--- config.mk ---
export PLATFORM = asap7
export DESIGN_NAME = db_mem_dump
export DESIGN_NICKNAME = d
export VERILOG_FILES = /design/src/rtl/db_mem_dump.sv
export SDC_FILE = /design/constraint.sdc
export NUM_CORES = 1
export LEC_CHECK = 0
export ABC_AREA = 1
export BUFFER_PORTS_ARGS = -buffer_cell BUFx2_ASAP7_75t_R
export CAP_MARGIN = 40
export CORE_UTILIZATION = 51
export CORNER = TC
export DETAILED_ROUTE_END_ITERATION = 10
export GPL_TIMING_DRIVEN = 0
export HOLD_SLACK_MARGIN = 10.0
export PLACE_DENSITY = 0.77
export SLEW_MARGIN = 20
export SYNTH_ARGS = -nofsm -noshare
export SYNTH_HDL_FRONTEND = slang
export SYNTH_SLANG_ARGS = --single-unit
--- constraint.sdc ---
# times in ps, capacitances in fF
create_clock -name clk -period 320 [get_ports clk]
set_clock_uncertainty 15 [all_clocks]
set_input_delay 64 -clock clk [delete_from_list [all_inputs] [get_ports clk]]
set_output_delay 64 -clock clk [all_outputs]
set_load 0.5 [all_outputs]
--- src/rtl/db_mem_dump.sv ---
// db_mem_dump: debug initiator that stalls the pipeline, sweeps data memory through
// the MEM-stage debug port and streams each word MSB-first as bytes to the UART.
module db_mem_dump #(
   parameter int MEM_WORDS = 64,
   parameter int ADDR_W    = 32
) (
   input  logic              clk,
   input  logic              rst_n,
   input  logic              start,
   input  logic [31:0]       mem_data,
   input  logic              tx_ready,
   output logic [ADDR_W-1:0] db_dir_mem,
   output logic              db_lector,
   output logic              db_stall,
   output logic [7:0]        tx_data,
   output logic              tx_valid,
   output logic              busy,
   output logic              done
);
   localparam int CW = (MEM_WORDS > 1) ? $clog2(MEM_WORDS) : 1;
   typedef enum logic [2:0] {IDLE, ADDR, LATCH, SEND, DONE} state_t;
   state_t        state;
   logic [CW-1:0] word_cnt;
   logic [1:0]    byte_cnt;
   logic [31:0]   shift_reg;
   logic          last_word;
   assign last_word = word_cnt == CW'(MEM_WORDS - 1);
   always_ff @(posedge clk or negedge rst_n) begin
      if (!rst_n) begin
         state      <= IDLE;
         word_cnt   <= '0;
         byte_cnt   <= '0;
         shift_reg  <= '0;
         db_dir_mem <= '0;
         db_lector  <= 1'b0;
         db_stall   <= 1'b0;
         tx_data    <= '0;
         tx_valid   <= 1'b0;
         busy       <= 1'b0;
         done       <= 1'b0;
      end else begin
         case (state)
            IDLE: begin
               done <= 1'b0;
               if (start) begin
                  state      <= ADDR;
                  word_cnt   <= '0;
                  db_dir_mem <= '0;
                  db_lector  <= 1'b1;
                  db_stall   <= 1'b1;
                  busy       <= 1'b1;
               end
            end
            ADDR: state <= LATCH;
            LATCH: begin
               state     <= SEND;
               shift_reg <= mem_data;
               tx_data   <= mem_data[31:24];
               tx_valid  <= 1'b1;
               byte_cnt  <= '0;
            end
            SEND: if (tx_ready) begin
               // tx_data is registered, so it is preloaded with the next byte on acceptance
               if (byte_cnt != 2'd3) begin
                  byte_cnt  <= byte_cnt + 2'd1;
                  shift_reg <= {shift_reg[23:0], 8'h00};
                  tx_data   <= shift_reg[23:16];
               end else begin
                  tx_valid <= 1'b0;
                  tx_data  <= '0;
                  if (last_word) begin
                     state      <= DONE;
                     done       <= 1'b1;
                     db_lector  <= 1'b0;
                     db_stall   <= 1'b0;
                     db_dir_mem <= '0;
                  end else begin
                     state      <= ADDR;
                     word_cnt   <= word_cnt + CW'(1);
                     db_dir_mem <= ADDR_W'(word_cnt + CW'(1));
                  end
               end
            end
            DONE: begin
               state    <= IDLE;
               done     <= 1'b0;
               busy     <= 1'b0;
               word_cnt <= '0;
            end
            default: state <= IDLE;
         endcase
      end
   end
endmodule
==> results of run 1 <==
==> synth_stat cells <==
cell         count
BUFx6f           4
NOR2x2           4
XOR2x2           1
NOR3x1           1
TIELOx1          1
OR3x1            9
BUFx3            2
NAND2x2          4
NOR2x1          53
NAND2x1         30
AO21x1          46
NAND3x1          3
AND3x1           3
AOI21x1         12
TIEHIx1          1
BUFx2           33
OAI21x1         17
AND2x2           3
INVx1           34
DFFASRHQNx1     53
BUFx4f           1
AOI22x1          7
INVx2            2
OA21x2           2
==> routing by layer <==
layer,GRT usage,vias to the layer above
M6,0,0
M5,0.0230,0
M2,0.165,1542
M7,0,-
M4,0.0324,39
M3,0.155,164
M1,-,1233
==> power breakdown <==
part	internal, mW	total [mW]	switching, mW
registers	0.292	0.358	0.0656
logic	0.255	0.603	0.348
clock network	0.0292	0.0843	0.0551
total	0.577	1.05	0.469
==> how the worst max path moves through the flow <==
stage / depth (start not counted) / to / slack [ps]
floorplan: 7 / word_cnt[1]$_DFFE_PN0P_ / 35
global placement: 7 / word_cnt[1]$_DFFE_PN0P_ / 17
detailed placement: 7 / word_cnt[2]$_DFFE_PN0P_ / 14
CTS: 7 / word_cnt[2]$_DFFE_PN0P_ / 10
global route: 7 / word_cnt[3]$_DFFE_PN0P_ / 4
finish: 6 / shift_reg[11]$_DFFE_PN0P_ / 17
==> timing repair <==
action	in CTS	in global routing
gates resized for setup	0	2
hold buffers	15	0
setup endpoints to repair	0	3
setup buffers	0	1
hold endpoints to repair	15	0
==> worst max-delay path, cell delays in order (launching register included) <==
cell and delay [ps]:
DFFASRHQNx1 91, NOR2x2 35, NAND2x2 36, NOR2x1 24
NOR2x2 23, BUFx2 37, AO21x1 23
==> placed cells by master, fill, tap and decap left out <==
master / Yosys / final
TIELOx1: 1 / 26
OA21x2: 2 / 2
INVx2: 2 / 2
DFFASRHQNx1: 53 / 53
NOR3x1: 1 / 1
BUFx2: 33 / 107
NAND2x2: 4 / 6
AOI22x1: 7 / 7
TIEHIx1: 1 / 53
OAI21x1: 17 / 17
AO21x1: 46 / 46
BUFx4f: 1 / 1
NAND3x1: 3 / 3
AOI21x1: 12 / 12
XOR2x2: 1 / 1
NOR2x1: 53 / 53
NOR2x2: 4 / 4
OR3x1: 9 / 9
BUFx3: 2 / 3
AND2x2: 3 / 3
BUFx6f: 4 / 4
AND3x1: 3 / 3
NAND2x1: 30 / 28
INVx1: 34 / 34
BUFx10: 0 / 1
==> stage by stage <==
| step | hold slack (ps) | power, mW | setup WS, ps |
|---|---|---|---|
| final | 20.0 | 1.05 | 17.5 |
| after global routing | 15.3 | 1.10 | 4.47 |
| after CTS | 18.5 | 1.05 | 10.0 |
| after detailed placement | 42.4 | 0.962 | 13.8 |
| after global placement | 41.6 | 0.955 | 16.6 |
| after floorplan | 27.8 | 0.864 | 35.0 |
==> cell families after synthesis <==
kind of cell,count (synthesis)
buffers and inverters,76
XOR/XNOR,1
other,2
AO/OA/AOI/OAI,84
flip-flops,53
AND/OR/NAND/NOR,110
==> layout make-up <==
class / count / area, um^2
buffer: 40 / 3.28
clock buffer: 6 / 0.569
fill: 495 / 29.4
inverter: 36 / 1.60
multi-input combinational: 195 / 19.3
sequential: 53 / 20.1
tap: 68 / 1.98
tie: 79 / 3.46
timing repair buffer: 70 / 5.12
==> results.md, run 1 <==
Status:
- The run finished with clean final reports.

Timing:
- The transition time at the pin with the least slew margin is 235 ps.
- The final setup violation count is 0.
- Of the available clock period, the critical path in the final layout requires 0.945.
- Summed over all failing endpoints, the final setup total negative slack is 0 ps.
- Derived from the worst setup path, the maximum achievable clock frequency is 3310 MHz.
- The max-slew violation total from the final report is 0.
- The final number of hold-violating endpoints is 0.
- Subtracting the final worst setup slack from the clock period gives 303 ps.
- The worst pin sits at a relative slew slack of 0.266.
- Setup repair after global routing left no endpoint under its margin.

Yosys:
- The share of synthesized area in the top cell type comes to 0.454.
- Synthesis produced 326 cells.
- The simple-gate share of the synthesized area is 0.235.
- The part of the Yosys area used for sequential elements is 0.454.
- After synthesis, the largest family of logic cells by area is simple AND/OR/NAND/NOR gates.
- The netlist area before placement is 44.2 um^2.
- The adder-cell share of the synthesized area is 0.
- The complex-gate fraction of the synthesized area is 0.195.
- Of the total synthesized cell area, the portion taken by XOR and XNOR cells is 0.00363.
- The average instance in the mapped netlist occupies ~0.14 um^2.
- The flip-flop and latch count after synthesis is 53.
- The synthesized netlist contains 24 unique library cells.
- The biggest area contributor in the post-synthesis netlist is DFFASRHQNx1.
- Yosys attributes the largest share of cell area to DFFASRHQNx1 (45%), NOR2x1 (10%), AO21x1 (9.1%).
- The total of warnings raised by yosys is 1.

Critical path:
- The worst setup path is launched from a flop.
- In this run the worst setup path begins at state[0]$_DFFE_PN0P_.
- The register-to-register setup slack is 17 ps.
- The worst reg2reg path startpoint is state[0]$_DFFE_PN0P_.
- For the worst flop-to-flop path, the logic depth is 6.
- STA puts the critical path data arrival time at between 300 and 400 ps.
- The worst setup path is captured at a flop.
- The capturing point of the worst reg2reg path is shift_reg[11]$_DFFE_PN0P_.
- The required time at the endpoint of the critical path is 345 ps.
- The critical path class is flop to flop.
- Of all nets on the critical path, the largest fanout is 10.

Detailed routing:
- Wires add up to around 750 um.
- The per-cell via count in the routed design is approximately 5.4.
- For this run, the detailed router's first-pass iteration total came to 4.
- The amount of wire on M3 after detailed routing is 352 um.
- The highest layer touched by signal routing is M5.
- In this run the remaining antenna-violating nets after routing total 0.
- Dividing the detail-routed wire length by the instance count gives 1.37 um.
- The starting DRC count in detailed routing is 43.
- The length of routed wiring on M2 is 267 um.
- Summing over every cut layer, the via total after detailed routing is 2978.
- The amount of wire on M4 after detailed routing is 96 um.
- In the routed design, unresolved DRC markers number 0.

Final layout:
- The area growth from synthesis to layout is 25.2%.
- The final net count is 516.
- Of the cells placed in the final design, the portion with a size suffix greater than 1 is 0.280.
- The register with the most flip-flops in the layout has 24 of them.
- Measured on the finished design, the core utilization comes to 0.653.
- The number of antenna diodes is 0.
- The final standard cell area without fillers is 55.4 um^2.
- The final cell count without fillers is 547.

Global routing:
- Summed over all layers, the global routing overflow is 0.
- The number of global-route vias before repair was 2951.
- For this run, the total global-route usage over all layers was measured as 0.0763.
- The pin count of the biggest net entering global routing is 54.
- The first global-routing pass estimated 1.26 mm of wire.

CTS:
- The H-tree generated during clock tree synthesis spans 2 levels.
- CTS placed an instance of BUFx2 at the clock tree root.
- For the worst-skew pair, the clock arrives at the later sink with an insertion delay of 57 ps.
- After clock tree synthesis, the clock-pin slew on the worst setup and hold paths is ~43 ps.
- The CTS buffer count is 5.
- The clock net in this run drives a total of 53 sinks.
- In this run the deepest clock path goes through 2 buffers.
- The TritonCTS clock tree is done.

Pwr:
- Dividing total power by cell area gives a power density of 18900 nW/um^2.
- The static leakage is roughly 36 nW.
- The worst-case IR drop observed on VDD is 0.00576 V.

Place:
- Summing all placed instances gives a cell area of 53.5 um^2.
- The post-placement cell count is 525.
- The placed wire-length estimate is slightly below 600 um.
- The congestion estimate from routability-driven global placement came to between 0.5 and 0.6.
- The number of port buffers is 54.

Die:
- The vertical die dimension is 11.3 um.
- The effective utilization at floorplan is 0.522.
- The die covers roughly 130 um^2.
- After floorplanning, the core was sized to cover 84.8 um^2.
- In this run the core area contains 34 standard-cell rows.
- The number of primary I/O pins is 81.
- The die is 11.3 um wide.

Hold path:
- The worst hold path begins at mem_data[7].
- The endpoint of the worst hold-timing path is shift_reg[7]$_DFFE_PN0P_.
- The depth of the worst hold-timing path is 3.
- The class of the most critical hold timing path is input pin to flop.

Flow run:
- Across the run, the number of max-cap violations was 0.
No activity file was read; power rests on OpenSTA's default activity.
==> run 2, diff against run 1 <==
Settings changed: ABC_AREA 1 to unset, CORE_UTILIZATION 51 to 53, PLACE_DENSITY 0.77 to 0.8, TNS_END_PERCENT set to 50.
==> run 2 against run 1 <==
- cell count is 8.6% lower
- total power increased by 4.6%
- cell area down 6.9%
- sequential power grew 8.7%
==> results.md, run 2 <==
Die:
- For this configuration, the core starts out at a cell density of 0.542.
- The area of the die is 116 um^2.
- The number of rows created at floorplan is 32.
- The number of primary I/O pins is 81.
- The core area is 75.6 um^2.
- The overall die width is between 10 and 15 um.
- The vertical die dimension is 10.8 um.

Final layout:
- The area growth from synthesis to layout is 25.9%.
- In the layout the commonest cells are BUFx2 (103), DFFASRHQNx1 (53), TIEHIx1 (53).
- The library cell used most frequently in the layout, excluding fill and tap cells, is BUFx2.
- The final cell count without fillers is 500.
- 0 antenna diodes ended up in the layout.
- The filler cell count is 427.
- The register with the most flip-flops in the layout has 24 of them.
- At the end of the flow, the number of nets in the layout was roughly 470.
- Of the cells placed in the final design, the portion with a size suffix greater than 1 is 0.365.

CTS:
- The cell chosen for the clock root is BUFx2.
- The H-tree generated during clock tree synthesis spans 2 levels.
- Clock-pin slew was measured on the worst setup and hold paths at around 48 ps.
- The CTS buffer count is 5.
- The maximum buffer depth of the clock tree is 2.
- TritonCTS built the clock tree.
- The latest clock arrival within the worst-skew pair is 57 ps.
- Clock tree synthesis found a total of 53 sinks.

Status:
- The flow ran to the end, and the final reports show no timing, DRC or antenna violations.

Detailed routing:
- The starting DRC count in detailed routing is between 60 and 70.
- After detailed routing, the number of remaining DRC violations is 0.
- The remaining antenna violation count is 0.
- The average detailed-routed wire length per instance is 1.51 um.
- The routed layout has 2974 vias.
- The first-pass detailed-route iteration total is 7.
- The final layout contains routed wiring with a total length of between 700 and 800 um.
- In the routed layout, each cell is associated on average with a via count of between 5 and 6.

Global routing:
- The total grt overflow is 0.
- The pin count of the biggest net entering global routing is 54.
- The first-pass GRT wire length is 1.23 mm.
- The combined global-route utilization of all metal layers is 0.0830.
- The number of global-route vias before repair is 2717.

Place:
- The congestion estimate from routability-driven global placement came to 0.565.
- Input and output buffers added on the ports amount to 54.
- The placed wire-length estimate is 588 um.
- In this run, placement finished with an instance count of 481.

Critical path:
- STA classifies the critical path endpoint as a flop.
- The arrival time reported for the critical path endpoint is 336 ps.
- By startpoint and endpoint, the worst setup path is classified as flop to flop.
- Traced cell by cell, the critical path runs through INVx4 -> OA211x2 -> BUFx6f -> AO21x2 -> BUFx6f -> OA211x2 -> AOI21x1.
- The worst setup path is launched from a flop.
- The peak fanout along the critical path is 10.
- The largest stage delay on the critical path is 89 ps.
- The library cell contributing the largest single delay on the critical path is DFFASRHQNx1.
- The required time at the endpoint of the critical path is 344 ps.

Timing:
- The final number of hold-violating endpoints is 0.
- The sum of negative setup slack is 0 ps.
- The post-layout minimum cycle time is roughly 310 ps.
- The relative slew slack is 0.265.
- The max-slew violation total from the final report is 0.
- The final cycle utilization of the critical path is 0.975.
- The final setup violation count is 0.
- Hold is met by 20.1 ps.
- The transition time at the pin with the least slew margin is about 240 ps.
- The peak clock frequency supported by timing is roughly 3200 MHz.

Yosys:
- The fraction of post-synthesis cell area in the top cell type by area is 0.491.
- For this run, the register share of the synthesized area comes to 0.491.
- The synthesized design contains 53 register bits.
- DFFASRHQNx1 is the most common cell in the netlist.
- The average size of a mapped cell is 0.143 um^2.
- The distinct cell type count of the synthesized netlist is 32.
- The fraction of synthesis flops using an asynchronous set or reset pin is 1.00.
- The mapped netlist covers between 40 and 50 um^2.
- By area the synthesized netlist is led by DFFASRHQNx1 (49%), BUFx2 (5.9%), INVx1 (4.9%).
- For this run, the number of Yosys warnings is 1.
- Synthesis produced a netlist whose cell count is 286.
- By count the netlist is led by DFFASRHQNx1 (53), INVx1 (46), BUFx2 (33).
- Among all flip-flop cells after synthesis, the most frequent one is DFFASRHQNx1.
- The post-synthesis cell type with the largest combined area is DFFASRHQNx1.

Pwr:
- Overall power consumption after layout is estimated at 1.09 mW.
- IR analysis of the VDD net gives a maximum drop of 0.00635 V.
- The ratio of total power to cell area is 21200 nW/um^2.
- Summed over all cells, the static leakage comes to 34.5 nW.

Hold path:
- The min-delay analysis places its worst path in the category input pin to flop.

Flow run:
- The number of max-cap violations is 0.
run 2: cell count changes after synthesis, sizes merged, moves of 13 or more:
cell,change
OA211,+17
AO32,+13
OAI21,-15
AO21,-38
NOR2,-50
run 2: layout make-up:
class,instances,area [um^2],area share
Buffer,39,3.13,0.0608
Clock buffer,7,0.510,0.00990
Clock inverter,1,0.0875,0.00170
Inverter,47,2.10,0.0407
Multi-Input combinational cell,145,15.5,0.301
Sequential cell,53,20.1,0.390
Tap cell,64,1.87,0.0362
Tie cell,79,3.46,0.0670
Timing Repair Buffer,65,4.77,0.0925
run 2: what timing repair did:
| item | 4_1_cts | 5_1_grt |
|---|---|---|
| hold buffers | 9 | 0 |
| resized for setup | 0 | 0 |
| hold endpoints to repair | 9 | 0 |
| endpoints found under the setup margin | 0 | 10 |
| setup buffers | 0 | 2 |
run 2: path summary, 6_finish.rpt:
check | start | to | slack, ps | depth (start not counted)
max | state[1]$_DFFE_PN0P_ | shift_reg[12]$_DFFE_PN0P_ | 8 | 7
max in group asynchronous | rst_n | tx_valid$_DFFE_PN0P_ | 210 | 1
min | mem_data[25] | tx_data[1]$_DFFE_PN0P_ | 20 | 3
min in group asynchronous | rst_n | db_dir_mem[2]$_DFFE_PN0P_ | 30 | 1
min reg2reg | shift_reg[11]$_DFFE_PN0P_ | shift_reg[11]$_DFFE_PN0P_ | 40 | 1
max reg2reg | state[1]$_DFFE_PN0P_ | shift_reg[12]$_DFFE_PN0P_ | 8 | 7
run 2: critical path: cells and delay by family, from the launching register on:
family                 cells  cell delay (ps)
flip-flops                 1               89
buffers and inverters      3               62
AO/OA/AOI/OAI              4              124
run 2: per-layer routing:
metal | part of all wire | wire length [um] | global-route usage | vias to the layer above
M4 | 0.14 | 104 | 0.0328 | 44
M5 | 0.054 | 41 | 0.0300 | 0
M7 | 0 | 0 | 0 | -
M1 | - | - | - | 1165
M3 | 0.46 | 349 | 0.157 | 220
M6 | 0 | 0 | 0 | 0
M2 | 0.34 | 259 | 0.191 | 1545
run 2: kinds of logic after synthesis:
kind of cell,synth area share
and+or+nand+nor,0.132
DFF,0.491
AOI/OAI and AO/OA,0.247
other,0.00214
buffers and inverters,0.128
run 2: per-stage QoR:
step	area (um^2)	setup slack, ps	utilization
after global placement	50.1	11.2	0.663
after CTS	51.4	3.74	0.680
after floorplan	44.3	23.7	-
after detailed placement	50.1	10.1	0.663
final	51.5	7.86	0.682
after global routing	51.5	-0.805	0.682
run 2: where the power goes:
group	internal (mW)	switching, mW	total, mW
combinational	0.308	0.311	0.620
sequential	0.329	0.0600	0.389
clock	0.0237	0.0604	0.0841
total	0.661	0.432	1.09
==> run 3, diff against run 2 <==
Settings changed: CORE_UTILIZATION 53 to 24, PLACE_DENSITY 0.8 to unset.
==> run 3 against run 2 <==
- sequential cell count unchanged
- fmax grew 3.1%
- clock-buffer cell count down 1
- sequential power about the same
- critical path type unchanged
- largest power group unchanged
- highest routed layer unchanged
==> results.md, run 3 (same netlist as run 2, synthesis figures left out) <==
Status:
- The flow ran to the end, and the final reports show no timing, DRC or antenna violations.

Timing:
- Of the available clock period, the critical path in the final layout requires 0.946.
- Setup violations remaining at the end of the flow were counted as 0.
- At the pin with the least slew margin, the transition time is 68.1 ps.
- Setup repair after global routing left no endpoint under its margin.
- In this run the tightest slew margin relative to its limit is 0.787.
- The post-layout minimum cycle time is 303 ps.
- The sum of negative setup slack is 0 ps.
- The max-slew violation total from the final report is 0.
- The peak clock frequency supported by timing is 3300 MHz.
- The final number of hold-violating endpoints was 0.

CTS:
- The clock passes through at most 2 buffers.
- The number of H-tree branching levels is 2.
- The latest clock arrival within the worst-skew pair is 60 ps.
- TritonCTS created 5 clock buffers.
- The clock slew at the register clock pins of the worst setup and hold paths is ~29 ps.
- The TritonCTS clock tree is done.
- The cell chosen for the clock root is BUFx4.
- After clock tree synthesis, the repair step resized 0 gates.
- The tree built by TritonCTS fans out to 53 sinks.

Pwr:
- The share of total power dissipated in combinational logic is 0.563.
- The internal power component is 0.673 mW.
- For this design the static power due to leakage is 35.6 nW.
- The share of total power dissipated in sequential elements is 0.349.
- Summed over all nets, the switching power comes to 0.436 mW.
- The net switching fraction of the power is 0.393.
- The proportion of power drawn by the clock network is 0.088.
- The ratio of total power to cell area is 20800 nW/um^2.
- IR analysis of the VDD net gives a maximum drop of between 0.003 and 0.004 V.

Critical path:
- The number of cells traversed by the worst register-to-register path is 5.
- The kind of cell with the highest combined delay on the critical path is simple AND/OR/NAND/NOR gates.
- The critical path contains buffers and inverters numbering 0 combined.
- The worst reg2reg path startpoint is word_cnt[0]$_DFFE_PN0P_.
- The startpoint class of the critical path is a flop.
- The endpoint identified for the worst register-to-register timing path is word_cnt[4]$_DFFE_PN0P_.
- The library cell contributing the largest single delay on the critical path is DFFASRHQNx1.
- The critical path goes through OR5x1 -> OR2x2 -> AO21x1 -> NAND2x1 -> AO221x1.
- The register-to-register setup slack is 17 ps.
- The setup path with the least slack is of type flop to flop.
- The peak fanout along the critical path is 7.
- The required time at the endpoint of the critical path is 348 ps.
- For the worst setup path, the data arrival time is between 300 and 400 ps.
- The worst setup path is captured at a flop.
- On the worst path, the slowest cell contributes a delay of 84 ps.

Global routing:
- The first-pass GRT wire length is ~1.4 mm.
- In the global route stage, overall resource usage came out at 0.0479.
- After global routing the overflow that remains totals 0.
- Entering global routing, the biggest net connects between 50 and 60 pins.
- The number of global-route vias before repair is 2867.

Detailed routing:
- The per-cell via count in the routed design is 5.50.
- The via count of the routed design is slightly below 3000.
- The routed design uses just over 70 um of M4 wire.
- The remaining antenna violation count is 0.
- Detailed routing placed a total of 410 um of wire on M3.
- Wires add up to ~860 um.
- The average detailed-routed wire length per instance is 1.60 um.
- The starting DRC count in detailed routing is 54.
- The first-pass detailed-route iteration total is 4.
- For this block, wires on M2 add up to 325 um.
- The total DRC errors in the routed layout is 0.

Die:
- The effective utilization at floorplan is 0.243.
- The core region is 169 um^2.
- The overall die width is 15.1 um.
- The number of rows created at floorplan is 48.
- The floorplan step defined a die boundary enclosing 227 um^2.
- In this run the vertical extent of the chip is 15.1 um.
- 81 I/O pins were placed.

Place:
- The HPWL after detailed placement is 679 um.
- During placement, the flow inserted port buffers numbering 54.
- The final weighted congestion of routability-driven global placement is 0.516.
- The total cell area at the placement stage is 51.0 um^2.

Final layout:
- The number of antenna diodes is 0.
- The flip-flop count of the largest register, all copies and words added is 24.
- With fillers left out, the area of the finished cells amounts to roughly 53 um^2.
- The final net count is between 400 and 500.
- The top cell types in the final layout, fill and taps aside, are BUFx2 (99), DFFASRHQNx1 (53), TIEHIx1 (53).
- Leaving out fill and tap cells, the most frequent cell in the layout is BUFx2.
- The area growth from synthesis to layout is 30.0%.
- The share of final-layout standard cells stronger than drive strength 1 is 0.369.

Flow run:
- The number of max-cap violations is 0.

Hold path:
- In this run the worst hold path is classified as input pin to asynchronous set/reset pin.
## run 3: cell types whose count changed in the layout (fill, tap and decap cells not counted), sizes merged
cell,before,now
BUF,111,113
INV,48,49
## run 3: worst max-delay path by stage
stage                             from  slack [ps]  cells past startpoint                         to
2_1_floorplan     state[1]$_DFFE_PN0P_          24                      7  shift_reg[10]$_DFFE_PN0P_
3_3_place_gp      state[1]$_DFFE_PN0P_          11                      7  shift_reg[23]$_DFFE_PN0P_
3_5_place_dp      state[1]$_DFFE_PN0P_           6                      7  shift_reg[23]$_DFFE_PN0P_
4_1_cts           state[1]$_DFFE_PN0P_           6                      7  shift_reg[23]$_DFFE_PN0P_
5_1_grt        word_cnt[0]$_DFFE_PN0P_           4                      5    word_cnt[4]$_DFFE_PN0P_
6_report       word_cnt[0]$_DFFE_PN0P_          17                      5    word_cnt[4]$_DFFE_PN0P_
## run 3: per-layer routing
| metal | share of wire | GRT usage | up-vias |
|---|---|---|---|
| M1 | - | - | 1171 |
| M2 | 0.38 | 0.0969 | 1590 |
| M3 | 0.48 | 0.0953 | 130 |
| M4 | 0.083 | 0.0181 | 52 |
| M5 | 0.059 | 0.0246 | 0 |
| M6 | 0 | 0 | 0 |
| M7 | 0 | 0 | - |
## run 3: layout make-up
cell class	count	area (um^2)
fillers	875	115
flip-flops and latches	53	20.1
multi-input cells	145	15.5
repair buffers	68	5.35
tie cells	79	3.46
plain buffers	39	3.13
well taps	96	2.80
inverters	47	2.10
clock buffers	6	0.583
clock inverters	2	0.175
## run 3: tightest hold or removal path, cell delays in order
cell and delay [ps]:
BUFx2 13, BUFx2 24, BUFx12f 23
## run 3: power by group through the flow
stage	logic (mW)	clock network (mW)	registers (mW)
after floorplan	0.512	0	0.390
after global placement	0.613	0	0.396
final	0.624	0.0975	0.388
after CTS	0.623	0.101	0.391
after detailed placement	0.620	0	0.398
after global routing	0.666	0.106	0.395
## run 3: what timing repair did
| action | in CTS | in global routing |
|---|---|---|
| setup endpoints to repair | 0 | 10 |
| setup buffers | 0 | 1 |
| hold buffers | 8 | 3 |
| endpoints found under the hold margin | 8 | 12 |
## run 3: metrics by stage
stage | power, mW | setup slack, ps | utilization | hold slack [ps] | std cells
after floorplan | 0.902 | 23.7 | - | 27.8 | 363
after global placement | 1.01 | 11.2 | 0.303 | 42.0 | 513
after detailed placement | 1.02 | 6.32 | 0.303 | 42.5 | 513
after CTS | 1.11 | 6.15 | 0.311 | 10.1 | 529
after global routing | 1.17 | 4.14 | 0.316 | 17.0 | 535
final | 1.11 | 17.2 | 0.316 | 18.5 | 535
